`src/rtl/ctrl_sequencer_pkg.sv`:
```
// Shared Mini SRC encodings: opcodes, bus source codes, ALU codes, sequencer states.
// Imported by the sequencer, the datapath and the benches so every party agrees on the codes.
package ctrl_sequencer_pkg;

  localparam int OPW_C  = 5;
  localparam int ALUW_C = 4;
  localparam int BSW_C  = 5;

  localparam logic [4:0] OP_LDI  = 5'b00001;
  localparam logic [4:0] OP_ADD  = 5'b00011;
  localparam logic [4:0] OP_SUB  = 5'b00100;
  localparam logic [4:0] OP_AND  = 5'b00101;
  localparam logic [4:0] OP_OR   = 5'b00110;
  localparam logic [4:0] OP_IN   = 5'b10110;
  localparam logic [4:0] OP_OUT  = 5'b10111;
  localparam logic [4:0] OP_NOP  = 5'b11010;
  localparam logic [4:0] OP_HALT = 5'b11011;

  localparam logic [4:0] BUS_GP     = 5'b00000;
  localparam logic [4:0] BUS_ZLO    = 5'b10011;
  localparam logic [4:0] BUS_PC     = 5'b10100;
  localparam logic [4:0] BUS_MDR    = 5'b10101;
  localparam logic [4:0] BUS_INPORT = 5'b10110;

  localparam logic [3:0] ALU_NONE = 4'b0000;
  localparam logic [3:0] ALU_ADD  = 4'b0011;
  localparam logic [3:0] ALU_SUB  = 4'b0100;
  localparam logic [3:0] ALU_AND  = 4'b0101;
  localparam logic [3:0] ALU_OR   = 4'b0110;

  // ldi shares the ALU_T4 strobes only through ALU_ADD; register ops get their own state pair
  typedef enum logic [3:0] {
    S_IDLE, S_T0, S_T1, S_T1W, S_T2, S_DEC,
    S_LDI_T3, S_LDI_T4, S_ALU_T3, S_ALU_T4, S_T5,
    S_OUT_T3, S_IN_T3, S_HALT
  } state_e;

  function automatic logic [3:0] alu_code(input logic [4:0] op);
    case (op)
      OP_SUB:  return ALU_SUB;
      OP_AND:  return ALU_AND;
      OP_OR:   return ALU_OR;
      default: return ALU_ADD;
    endcase
  endfunction

endpackage

```
`src/rtl/ctrl_sequencer.sv`:
```
// Hardwired Mini SRC control unit: fetch T0..T2 (T1 held MEM_WAIT cycles), decode slot, execute T3..T5.
// Moore strobes from the state register; run/step_en gate the start of each fetch, clear aborts anywhere.
module ctrl_sequencer
  import ctrl_sequencer_pkg::*;
#(
  parameter int MEM_WAIT = 1,
  parameter int OPW      = 5,
  parameter int ALUW     = 4,
  parameter int BSW      = 5
) (
  input  logic            clock,
  input  logic            clear,
  input  logic            run,
  input  logic            step_en,
  input  logic [OPW-1:0]  ir_op,
  output logic            incPC,
  output logic            e_MAR,
  output logic            e_MDR,
  output logic            e_IR,
  output logic            e_Y,
  output logic            e_Z,
  output logic            e_Rin,
  output logic            e_Rout,
  output logic            Gra,
  output logic            Grb,
  output logic            Grc,
  output logic            BAout,
  output logic            imm_sel,
  output logic            ram_read,
  output logic            MDR_read,
  output logic            e_OutPort,
  output logic            e_InPort,
  output logic [ALUW-1:0] ALU_op,
  output logic [BSW-1:0]  BusDataSelect,
  output logic            instr_done,
  output logic            halted,
  output logic            illegal
);

  if (MEM_WAIT < 1 || MEM_WAIT > 15) begin : g_bad_mem_wait
    $error("ctrl_sequencer: MEM_WAIT=%0d outside 1..15", MEM_WAIT);
  end
  if (OPW != OPW_C || ALUW != ALUW_C || BSW != BSW_C) begin : g_bad_width
    $error("ctrl_sequencer: field widths must match ctrl_sequencer_pkg encodings");
  end

  localparam logic [3:0] WAIT_LAST = 4'(MEM_WAIT - 1);

  state_e         state_q, state_d;
  logic [3:0]     wait_q, wait_d;
  logic [OPW-1:0] op_q, op_d;
  logic           illegal_q, illegal_d;
  logic           instr_end;

  always_ff @(posedge clock or posedge clear) begin
    if (clear) begin
      state_q   <= S_IDLE;
      wait_q    <= '0;
      op_q      <= '0;
      illegal_q <= 1'b0;
    end else begin
      state_q   <= state_d;
      wait_q    <= wait_d;
      op_q      <= op_d;
      illegal_q <= illegal_d;
    end
  end

  always_comb begin
    state_d   = state_q;
    wait_d    = wait_q;
    op_d      = op_q;
    illegal_d = illegal_q;
    instr_end = 1'b0;
    case (state_q)
      S_IDLE:   if (run) state_d = S_T0;
      S_T0:     state_d = S_T1;
      S_T1: begin
        if (wait_q == WAIT_LAST) begin
          wait_d  = '0;
          state_d = S_T1W;
        end else begin
          wait_d  = wait_q + 4'd1;
        end
      end
      S_T1W:    state_d = S_T2;
      S_T2:     state_d = S_DEC;
      // IR was loaded at the edge ending T2, so ir_op is stable for the whole decode slot
      S_DEC: begin
        op_d = ir_op;
        case (ir_op)
          OP_LDI:                     state_d = S_LDI_T3;
          OP_ADD, OP_SUB, OP_AND, OP_OR: state_d = S_ALU_T3;
          OP_OUT:                     state_d = S_OUT_T3;
          OP_IN:                      state_d = S_IN_T3;
          OP_NOP:                     instr_end = 1'b1;
          OP_HALT:                    state_d = S_HALT;
          default: begin
            state_d   = S_HALT;
            illegal_d = 1'b1;
          end
        endcase
      end
      S_LDI_T3: state_d = S_LDI_T4;
      S_LDI_T4: state_d = S_T5;
      S_ALU_T3: state_d = S_ALU_T4;
      S_ALU_T4: state_d = S_T5;
      S_T5, S_OUT_T3, S_IN_T3: instr_end = 1'b1;
      S_HALT:   state_d = S_HALT;
      default:  state_d = S_IDLE;
    endcase
    if (instr_end) state_d = (run && !step_en) ? S_T0 : S_IDLE;
  end

  always_comb begin
    {incPC, e_MAR, e_MDR, e_IR, e_Y, e_Z, e_Rin, e_Rout} = '0;
    {Gra, Grb, Grc, BAout, imm_sel}                    = '0;
    {ram_read, MDR_read, e_OutPort, e_InPort}          = '0;
    ALU_op        = ALU_NONE;
    BusDataSelect = BUS_GP;
    case (state_q)
      S_T0: begin
        BusDataSelect = BUS_PC;
        e_MAR         = 1'b1;
        incPC         = 1'b1;
      end
      S_T1:  ram_read = 1'b1;
      S_T1W: begin
        MDR_read = 1'b1;
        e_MDR    = 1'b1;
      end
      S_T2: begin
        BusDataSelect = BUS_MDR;
        e_IR          = 1'b1;
      end
      S_LDI_T3: begin
        Grb   = 1'b1;
        BAout = 1'b1;
        e_Y   = 1'b1;
      end
      S_LDI_T4: begin
        imm_sel = 1'b1;
        ALU_op  = ALU_ADD;
        e_Z     = 1'b1;
      end
      S_ALU_T3: begin
        Grb    = 1'b1;
        e_Rout = 1'b1;
        e_Y    = 1'b1;
      end
      S_ALU_T4: begin
        Grc    = 1'b1;
        e_Rout = 1'b1;
        ALU_op = alu_code(op_q);
        e_Z    = 1'b1;
      end
      S_T5: begin
        Gra           = 1'b1;
        e_Rin         = 1'b1;
        BusDataSelect = BUS_ZLO;
      end
      S_OUT_T3: begin
        Gra       = 1'b1;
        e_Rout    = 1'b1;
        e_OutPort = 1'b1;
      end
      S_IN_T3: begin
        BusDataSelect = BUS_INPORT;
        Gra           = 1'b1;
        e_Rin         = 1'b1;
      end
      default: ;
    endcase
  end

  assign instr_done = instr_end;
  assign halted     = (state_q == S_HALT);
  assign illegal    = illegal_q;

endmodule

```
`config.mk`:
```
export PLATFORM = asap7
export DESIGN_NAME = ctrl_sequencer
export DESIGN_NICKNAME = d
export VERILOG_FILES = /design/src/rtl/ctrl_sequencer_pkg.sv /design/src/rtl/ctrl_sequencer.sv
export SDC_FILE = /design/constraint.sdc
export NUM_CORES = 1
export LEC_CHECK = 0
export BUFFER_PORTS_ARGS = -buffer_cell BUFx3_ASAP7_75t_R
export CAP_MARGIN = 25
export CORE_ASPECT_RATIO = 1.2
export CORE_UTILIZATION = 53
export CORNER = BC
export DETAILED_ROUTE_END_ITERATION = 10
export PLACE_DENSITY = 0.81
export SKIP_LAST_GASP = 1
export SLEW_MARGIN = 20
export SYNTH_ARGS = -nofsm -noshare
export SYNTH_HDL_FRONTEND = slang
export SYNTH_SLANG_ARGS = --single-unit
export TNS_END_PERCENT = 50
```
`constraint.sdc`:
```
# times in ps, capacitances in fF
create_clock -name clock -period 230 [get_ports clock]
set_input_delay 46 -clock clock [delete_from_list [all_inputs] [get_ports clock]]
set_output_delay 46 -clock clock [all_outputs]
set_load 0.5 [all_outputs]
```
==> run summary, run 1 <==
Outcome = complete, but fails checks
Failing checks = setup timing
WL M3 = 218 µm
Netlist area before placement = 17.0 µm²
Worst Setup SP = state_q[1]
Synth area leaders = DFFASRHQNx1_ASAP7_75t_R (31%), NAND2x1_ASAP7_75t_R (6.7%), OA21x2_ASAP7_75t_R (6.6%)
CTS sink cnt = 14
# nets final = 227
Total via count in the routed design = 1570
Vias per inst = 6.04
Net Switching = 0.301 mW
Unrepaired setup endpoints after global routing = yes
Fraction of power spent switching nets = 0.394
Final HPWL DP = 303 µm
Placer congestion estimate = 0.487
R2r worst-path depth = 8
Slew at the pin closest to its max-slew limit = 86.5 ps
Share of cells above drive strength 1 = 0.477
CTS clock-pin slew for the worst setup and hold paths = 17 ps
Largest voltage drop on the vdd net = 17.5 mV
CP required = 184 ps
Min Hold Slack = 31.0 ps
Clk network pwr share = 0.060
Final number of hold-violating endpoints = 0
Placed Instances = 235
Number of distinct library cell variants in the gate-level netlist after synthesis = 28
CP Capture Type = output pin
Endpoints failing setup = 6
Number of remaining DRC errors = 0
Die boundary width = 7.17 µm
Overflow left after global routing = 0
Logic pwr share = 0.736
WL M2 = 129 µm
Worst reg2reg startpoint = state_q[0]
Clock root cell = BUFx2_ASAP7_75t_R
TritonCTS clock tree = done
Effective utilization at floorplan = 0.558
Average wire per cell in the routed design = 1.55 µm
Tightest Hold Check Type = in -> reg
Period utilization = 1.02
Max-cap check violation count = 0
Relative slew slack = 0.730
Critical-path maximum fanout = 3
Reg-to-reg setup timing slack = 17 ps
Power, Total = 0.765 mW
Final max-slew violation count = 0
Yosys reg bits = 14
Internal power component = 0.463 mW
Number of warnings printed during yosys synthesis = 1
Launching element type of the critical path = flop
Total GRT Usage = 0.0873
Area growth from synthesis to layout = 43.0%
Count of buffers from port buffering = 34
Vertical die dimension = 8.21 µm
Number of violations reported at the end of detailed-routing iteration 0 = 16
First-pass iteration count of the detailed router = 2
Final wirelength = 404 µm
Maximum level of the CTS H-tree = 1
Post-Synthesis Cells = 146
Share of the synthesized area in the top cell type = 0.312
Insertion delay of the later-clocked pin in the worst-skew pair = 30 ps
Filler Cell Count = 151
Largest net degree at the start of global routing = 15
Worst Path Arrival = 189 ps
Core area = 30.5 µm²
Total Die Area = 58.9 µm²
Endpoint of the worst-slack reg-to-reg timing path = wait_q[3]
Diodes inserted = 0
Peak clock frequency supported by timing = 4250 MHz
Remaining number of nets flagged by the antenna check after routing = 0
Number of non-filler instances in the completed layout = 260
Worst setup skew after layout = 1.65 ps
Via count of the first global-routing pass = 1498
Cts-stage hold buffer count = 0
M4 wirelength from detailed routing = 41 µm
Clock buffer depth = 2
Register area share after synthesis = 0.312
Share of the core filled with cells = 0.799
IO Count = 38
Cts bufs inserted = 3
Per-instance average area after synthesis = 0.117 µm²
Cell taking the most area after synthesis = DFFASRHQNx1_ASAP7_75t_R
Worst setup endpoint = instr_done
First-pass GRT wire length = 677 µm
Portion of total power attributed to sequential cells = 0.205
Setup ws final = -5.02 ps
Final period demand of the worst path = 235 ps
Power per standard cell area = 31400 nW/µm²
P_leak = 15.1 nW
Kind of critical path = reg -> out
Std-Cell Rows = 22
Pre-CTS worst setup slack = 17.7 ps
[power groups by stage]
stage	registers, mW	logic, mW	clock network [mW]
finish	0.156	0.563	0.0456
global route	0.158	0.584	0.0487
CTS	0.155	0.536	0.0467
detailed placement	0.164	0.439	0
global placement	0.163	0.433	0
floorplan	0.154	0.319	0
[timing repair]
item                                   CTS  global route
pin swaps                               10             6
gates resized for setup                  5             2
endpoints found under the hold margin    0             0
setup buffers                           16             6
setup endpoints to repair                9            10
[synth_stat cells]
library cell and n:
INVx1_ASAP7_75t_R 20, DFFASRHQNx1_ASAP7_75t_R 14, NAND2x1_ASAP7_75t_R 13, BUFx2_ASAP7_75t_R 12, OA21x2_ASAP7_75t_R 11, AND3x1_ASAP7_75t_R 10, AO21x1_ASAP7_75t_R 10, AND2x2_ASAP7_75t_R 7
NOR2x1_ASAP7_75t_R 6, OR3x1_ASAP7_75t_R 6, AND4x1_ASAP7_75t_R 5, OA211x2_ASAP7_75t_R 4, OR4x1_ASAP7_75t_R 4, AOI21x1_ASAP7_75t_R 3, OAI21x1_ASAP7_75t_R 3, AND5x1_ASAP7_75t_R 2
AOI22x1_ASAP7_75t_R 2, OR2x2_ASAP7_75t_R 2, XNOR2x2_ASAP7_75t_R 2, XOR2x2_ASAP7_75t_R 2, AO31x2_ASAP7_75t_R 1, AOI211x1_ASAP7_75t_R 1, BUFx3_ASAP7_75t_R 1, INVx2_ASAP7_75t_R 1
INVx3_ASAP7_75t_R 1, OAI22x1_ASAP7_75t_R 1, TIEHIx1_ASAP7_75t_R 1, TIELOx1_ASAP7_75t_R 1
[per-stage QoR]
step | cell area [µm²] | setup TNS [ps]
after floorplan | 17.7 | 0
after global placement | 21.8 | 0
after detailed placement | 21.8 | 0
after CTS | 23.8 | -8.48
after global routing | 24.3 | -56.7
final | 24.3 | -16.4
[critical path, cell delays in order (launching register included)]
cell and delay [ps]:
DFFASRHQNx1_ASAP7_75t_R 51, BUFx3_ASAP7_75t_R 20, INVx3_ASAP7_75t_R 7, OR4x1_ASAP7_75t_R 26
OR3x1_ASAP7_75t_R 27, NAND2x1_ASAP7_75t_R 12, BUFx3_ASAP7_75t_R 14
[cell type report]
type | count | area [µm²] | share of cell area
Inverter | 22 | 1.02 | 0.0419
Sequential cell | 14 | 5.31 | 0.218
Timing Repair Buffer | 65 | 5.92 | 0.243
Tie cell | 17 | 0.744 | 0.0306
Tap cell | 44 | 1.28 | 0.0527
Multi-Input combinational cell | 95 | 9.84 | 0.404
Clock buffer | 3 | 0.219 | 0.00899
[logic make-up (layout without fill, tap and decap cells)]
family | count (synthesis) | in the layout | synth area share
AO/OA/AOI/OAI | 36 | 36 | 0.236
XOR/XNOR | 4 | 4 | 0.0377
buffers and inverters | 35 | 90 | 0.116
flip-flops | 14 | 14 | 0.312
other | 2 | 17 | 0.00514
AND/OR/NAND/NOR | 55 | 55 | 0.294
[state kept, by name, indices dropped and copies added, names as in the netlist]
| signal | cells |
|---|---|
| state_q | 4 |
| wait_q | 4 |
| op_q | 5 |
| illegal | 1 |
[routing by layer]
layer	track usage	part of all wire
M7	0	0
M6	0	0
M5	0.0272	0.037
M4	0.0258	0.10
M3	0.193	0.54
M2	0.175	0.32
[placed cells by master (no fill, tap or decap), types with 2 or more instances in the layout]
cell type and count:
DFFASRHQNx1_ASAP7_75t_R 14, BUFx3_ASAP7_75t_R 61, BUFx2_ASAP7_75t_R 3, XOR2x2_ASAP7_75t_R 2
AND3x1_ASAP7_75t_R 10, NAND2x1_ASAP7_75t_R 12, AND4x1_ASAP7_75t_R 5, OR4x1_ASAP7_75t_R 4
INVx2_ASAP7_75t_R 2, AND2x2_ASAP7_75t_R 6, OAI21x1_ASAP7_75t_R 3, INVx1_ASAP7_75t_R 19
AO21x1_ASAP7_75t_R 10, OA211x2_ASAP7_75t_R 4, XNOR2x2_ASAP7_75t_R 2, OR2x2_ASAP7_75t_R 2
TIELOx1_ASAP7_75t_R 3, NOR2x1_ASAP7_75t_R 5, AND5x1_ASAP7_75t_R 2, OA21x2_ASAP7_75t_R 11
BUFx6f_ASAP7_75t_R 4, TIEHIx1_ASAP7_75t_R 14, AOI21x1_ASAP7_75t_R 3, AOI22x1_ASAP7_75t_R 2
OR3x1_ASAP7_75t_R 5
[how the worst min path moves through the flow]
stage,start,endpoint,slack [ps],cells past startpoint
global placement,illegal,illegal,37,1
floorplan,illegal,illegal,36,1
finish,ir_op[3],op_q[3],31,2
detailed placement,illegal,illegal,38,1
CTS,ir_op[3],op_q[3],31,2
global route,ir_op[4],op_q[4],31,2
No activity file was read; power rests on OpenSTA's default activity.
==> run 2: changes to the inputs <==
- SETUP_SLACK_MARGIN: not set -> 20.0
==> run 2 against run 1 <==
Against the previous run: register-to-register slack got worse by 9 ps; die area is the same; non-clock buffer count up 5; clock power barely moved; the flow still finishes with violations (setup timing); cell count increased by 1.9%; hold slack about the same; sequential cell count is the same; critical endpoint is now ALU_op[2]; power increased by 6.1%; final area rose by 2.8%; maximum frequency about the same; critical path type unchanged; core utilization is 2.2 points higher.
==> run summary, run 2 (synthesized netlist as in run 1, its figures left out) <==
Outcome = complete, but fails checks
Failing checks = setup timing
Final wirelength = 438 µm
Worst reg2reg startpoint = state_q[0]
Area growth from synthesis to layout = 47.0%
Diodes inserted = 0
Share of the core filled with cells = 0.821
Vias per inst = 6.04
# nets final = 232
Via count of the first global-routing pass = 1520
Total GRT Usage = 0.0899
Overflow left after global routing = 0
Insertion delay of the later-clocked pin in the worst-skew pair = 30 ps
Unrepaired setup endpoints after global routing = yes
CTS clock-pin slew for the worst setup and hold paths = 17 ps
Cts bufs inserted = 3
CTS sink cnt = 14
Kind of critical path = reg -> out
Multi-input combinational cell area = 9.97 µm²
IO Count = 38
Clock root cell = BUFx2_ASAP7_75t_R
Max-cap check violation count = 0
Effective utilization at floorplan = 0.558
Post-placement cell area = 21.8 µm²
P_leak = 15.6 nW
Filler Cell Count = 129
Power per standard cell area = 32400 nW/µm²
Largest registers = op_q x5, state_q x4, wait_q x4
Worst Setup SP = state_q[2]
Worst setup skew after layout = 1.55 ps
Placer congestion estimate = 0.487
Peak clock frequency supported by timing = 4260 MHz
Relative slew slack = 0.732
First-pass GRT wire length = 691 µm
Final HPWL DP = 303 µm
Commonest cells after routing, fill and taps aside = BUFx3_ASAP7_75t_R (64), INVx1_ASAP7_75t_R (19), DFFASRHQNx1_ASAP7_75t_R (14), TIEHIx1_ASAP7_75t_R (14)
Post-route cell area = 25.0 µm²
Critical-path maximum fanout = 8
Maximum level of the CTS H-tree = 1
WL M2 = 137 µm
Share of cells above drive strength 1 = 0.502
Largest net degree at the start of global routing = 15
Total Die Area = 58.9 µm²
WL M3 = 238 µm
Max Used Layer = M5
Area taken by flip-flops and latches = 5.31 µm²
Launching element type of the critical path = flop
Die boundary width = 7.17 µm
Most common cell after layout, fill and taps aside = BUFx3_ASAP7_75t_R
Endpoints failing setup = 6
Remaining number of nets flagged by the antenna check after routing = 0
Total via count in the routed design = 1600
TritonCTS clock tree = done
Final max-slew violation count = 0
Count of buffers from port buffering = 34
M4 wirelength from detailed routing = 46 µm
First-pass iteration count of the detailed router = 3
Final period demand of the worst path = 235 ps
Number of violations reported at the end of detailed-routing iteration 0 = 25
Number of remaining DRC errors = 0
Clock buffer depth = 2
Setup ws final = -4.93 ps
Average wire per cell in the routed design = 1.65 µm
Period utilization = 1.02
Largest register by flop count = op_q
Core area = 30.5 µm²
Largest voltage drop on the vdd net = 19.4 mV
Final number of hold-violating endpoints = 0
CP Capture Type = output pin
Tightest Hold Check Type = in -> async
Max FFs per register = 5
CP required = 184 ps
Std-Cell Rows = 22
Pre-CTS worst setup slack = 17.7 ps
Vertical die dimension = 8.21 µm
Worst Path Arrival = 189 ps
Slew at the pin closest to its max-slew limit = 85.7 ps
==> run 2: cell count changes in the layout (fill, tap and decap cells not counted) <==
cell / before / now
AO21x2_ASAP7_75t_R: 0 / 1
NOR2x1_ASAP7_75t_R: 5 / 4
AO21x1_ASAP7_75t_R: 10 / 9
NAND2x2_ASAP7_75t_R: 1 / 2
BUFx6f_ASAP7_75t_R: 4 / 6
NOR2x2_ASAP7_75t_R: 1 / 2
NAND2x1_ASAP7_75t_R: 12 / 11
BUFx3_ASAP7_75t_R: 61 / 64
==> run 2: routing by layer <==
| layer | vias to the layer above | global-route usage |
|---|---|---|
| M1 | 619 | - |
| M2 | 842 | 0.183 |
| M3 | 118 | 0.199 |
| M4 | 21 | 0.0258 |
| M5 | 0 | 0.0272 |
| M6 | 0 | 0 |
| M7 | - | 0 |
==> run 2: timing repair <==
| item | 4_1_cts | 5_1_grt |
|---|---|---|
| setup endpoints to repair | 15 | 23 |
| hold buffers | 0 | 0 |
| setup buffers | 22 | 5 |
| gates resized for setup | 11 | 3 |
| pin swaps | 13 | 4 |
==> run 2: layout make-up <==
class / count / share of cell area
inverter: 22 / 0.0408
tap: 44 / 0.0513
sequential: 14 / 0.212
clock buffer: 3 / 0.00874
multi-input combinational: 95 / 0.399
timing repair buffer: 70 / 0.259
tie: 17 / 0.0297
==> run 2: path summary, 6_finish.rpt <==
path,cells after the start,endpoint,slack [ps]
hold / removal,2,illegal,31
setup / recovery,5,ALU_op[2],-5
min in group clock,2,op_q[3],31
setup reg to reg,9,wait_q[3],9
max in group asynchronous,2,state_q[3],184
hold reg to reg,1,illegal,38
==> run 2: per-stage QoR <==
stage	setup TNS, ps	instances	hold WS (ps)	power (mW)
after global routing	-54.1	265	30.5	0.835
after global placement	0	235	37.2	0.595
after CTS	-6.22	260	31.0	0.776
after detailed placement	0	235	37.8	0.603
after floorplan	0	161	35.9	0.473
final	-17.5	265	30.9	0.811
==> run 2: power breakdown <==
group / switching [mW] / internal [mW]
Combinational: 0.255 / 0.354
Clock: 0.0280 / 0.0177
Sequential: 0.0354 / 0.121
==> run 2: worst max-delay path: stages (launching register included) <==
cell                     delay, ps
DFFASRHQNx1_ASAP7_75t_R         59
BUFx3_ASAP7_75t_R               25
AND3x1_ASAP7_75t_R              23
AND4x1_ASAP7_75t_R              22
OA21x2_ASAP7_75t_R              16
BUFx3_ASAP7_75t_R               11
==> run 3: changes to the inputs <==
- CORE_UTILIZATION: 53 -> 50
- PLACE_DENSITY: 0.81 -> 0.78
==> run 3 against run 2 <==
Against the previous run: the flow still finishes with violations (setup timing); sequential share of layout area down 0.074 points; critical path type unchanged; first-iteration DRC count down 44%; global-route usage down 0.69 points; critical endpoint unchanged; sequential cell count unchanged; combinational power down 0.7%; sequential power about the same; highest routed layer unchanged; maximum frequency up 0.91%.
==> run summary, run 3 (synthesized netlist as in run 1, its figures left out) <==
Outcome = complete, but fails checks
Failing checks = setup timing
Area growth from synthesis to layout = 47.6%
Die boundary width = 7.33 µm
TritonCTS clock tree = done
CTS clock-pin slew for the worst setup and hold paths = 17 ps
Area taken by flip-flops and latches = 5.31 µm²
Worst reg2reg startpoint = state_q[1]
Most common cell after layout, fill and taps aside = BUFx3_ASAP7_75t_R
Vias per inst = 6.08
Portion of total power attributed to sequential cells = 0.196
Worst Setup SP = state_q[0]
CP required = 184 ps
IO Count = 38
Worst Path Arrival = 187 ps
Share of cells above drive strength 1 = 0.509
Worst setup skew after layout = 2.04 ps
Final HPWL DP = 301 µm
Filler Cell Count = 174
Commonest cells after routing, fill and taps aside = BUFx3_ASAP7_75t_R (62), INVx1_ASAP7_75t_R (18), DFFASRHQNx1_ASAP7_75t_R (14), TIEHIx1_ASAP7_75t_R (14), OA21x2_ASAP7_75t_R (11)
Power per standard cell area = 32200 nW/µm²
Effective utilization at floorplan = 0.518
Multi-input combinational cell area = 10.1 µm²
Total Die Area = 61.5 µm²
Tightest Hold Check Type = in -> reg
Core area = 32.9 µm²
Kind of critical path = reg -> out
Relative slew slack = 0.734
Launching element type of the critical path = flop
Post-placement cell area = 22.0 µm²
Cell-by-cell listing of the critical path = INVx1 -> AND2x2 -> AND3x1 -> AND4x1 -> OA21x2 -> BUFx3
Via count of the first global-routing pass = 1440
Largest voltage drop on the vdd net = 21.8 mV
Count of buffers from port buffering = 34
CTS sink cnt = 14
Period utilization = 1.01
Insertion delay of the later-clocked pin in the worst-skew pair = 31 ps
Total GRT Usage = 0.0830
Cell at the slowest stage of the critical path = DFFASRHQNx1_ASAP7_75t_R
Net Switching = 0.315 mW
Max FFs per register = 5
First-pass iteration count of the detailed router = 2
Critical-path maximum fanout = 4
Unrepaired setup endpoints after global routing = yes
Std-Cell Rows = 23
Number of remaining DRC errors = 0
Placer congestion estimate = 0.480
Average wire per cell in the routed design = 1.56 µm
Remaining number of nets flagged by the antenna check after routing = 0
Setup TNS = -4.44 ps
Final period demand of the worst path = 233 ps
P_leak = 15.9 nW
Overflow left after global routing = 0
Final wirelength = 415 µm
Max-cap check violation count = 0
Fraction of power spent switching nets = 0.390
Clock buffer depth = 2
Setup ws final = -2.82 ps
Vertical die dimension = 8.39 µm
Largest registers = op_q x5, state_q x4, wait_q x4
Clock root cell = BUFx2_ASAP7_75t_R
Cts bufs inserted = 3
Largest net degree at the start of global routing = 15
Placed Instances = 239
# nets final = 231
Diodes inserted = 0
Maximum level of the CTS H-tree = 1
Peak clock frequency supported by timing = 4300 MHz
Post-route cell area = 25.1 µm²
Number of violations reported at the end of detailed-routing iteration 0 = 14
Final number of hold-violating endpoints = 0
Power, Total = 0.808 mW
Slew at the pin closest to its max-slew limit = 85.1 ps
Longest individual stage delay on the worst path = 52 ps
Startpoint of the most critical hold path = ir_op[3]
Internal power component = 0.493 mW
Final max-slew violation count = 0
Largest register by flop count = op_q
Endpoints failing setup = 3
CP Capture Type = output pin
Logic pwr share = 0.748
Number of non-filler instances in the completed layout = 266
First-pass GRT wire length = 653 µm
Clk network pwr share = 0.056
Total via count in the routed design = 1618
[run 3: cell count changes in the layout (fill, tap and decap cells not counted), sizes merged]
cell	previous run	this run
BUF	73	72
[run 3: power groups by stage]
stage	Combinational (mW)	Sequential [mW]	Clock [mW]
floorplan	0.319	0.154	0
detailed placement	0.446	0.162	0
finish	0.605	0.158	0.0450
global placement	0.441	0.161	0
CTS	0.553	0.157	0.0454
global route	0.624	0.161	0.0484
[run 3: repair_timing]
action | 4_1_cts | 5_1_grt
setup buffers | 18 | 5
hold buffers | 0 | 0
pin swaps | 5 | 10
resized for setup | 11 | 10
setup endpoints to repair | 18 | 18
gates cloned | 0 | 1
[run 3: per-stage QoR]
step                worst slack (ps)  hold slack [ps]  utilization
detailed placement              19.2             37.9        0.669
global route                   -9.79             29.7        0.764
global placement                24.1             37.2        0.669
finish                         -2.82             30.5        0.764
CTS                          -0.0333             30.7        0.736
floorplan                       27.6             35.9            -
[run 3: worst max-delay path: cells and delay by family (launching register included)]
family / cells / cell delay [ps]
buffers and inverters: 2 / 26
AO/OA/AOI/OAI: 1 / 16
AND/OR/NAND/NOR: 3 / 61
flip-flops: 1 / 52
[run 3: layout make-up]
| class | instances | share of cell area |
|---|---|---|
| Clock buffer | 3 | 0.00871 |
| Multi-Input combinational cell | 95 | 0.402 |
| Tie cell | 17 | 0.0296 |
| Inverter | 22 | 0.0412 |
| Sequential cell | 14 | 0.211 |
| Tap cell | 46 | 0.0534 |
| Timing Repair Buffer | 69 | 0.254 |
[run 3: path summary, 6_finish.rpt]
path                             endpoint  depth (start not counted)  slack (ps)
worst max-delay path            ALU_op[2]                          6          -3
worst min-delay path              op_q[3]                          2          30
worst max register to register  wait_q[3]                          7          16
worst min register to register    illegal                          1          38
max in group asynchronous         op_q[3]                          2         184
min in group asynchronous         illegal                          2          31
[run 3: metal layers]
| layer | global-route usage | routed length, µm | vias up |
|---|---|---|---|
| M4 | 0.0266 | 46 | 20 |
| M6 | 0 | 0 | 0 |
| M3 | 0.185 | 220 | 121 |
| M1 | - | - | 617 |
| M5 | 0.0272 | 16 | 0 |
| M2 | 0.163 | 131 | 860 |
| M7 | 0 | 0 | - |
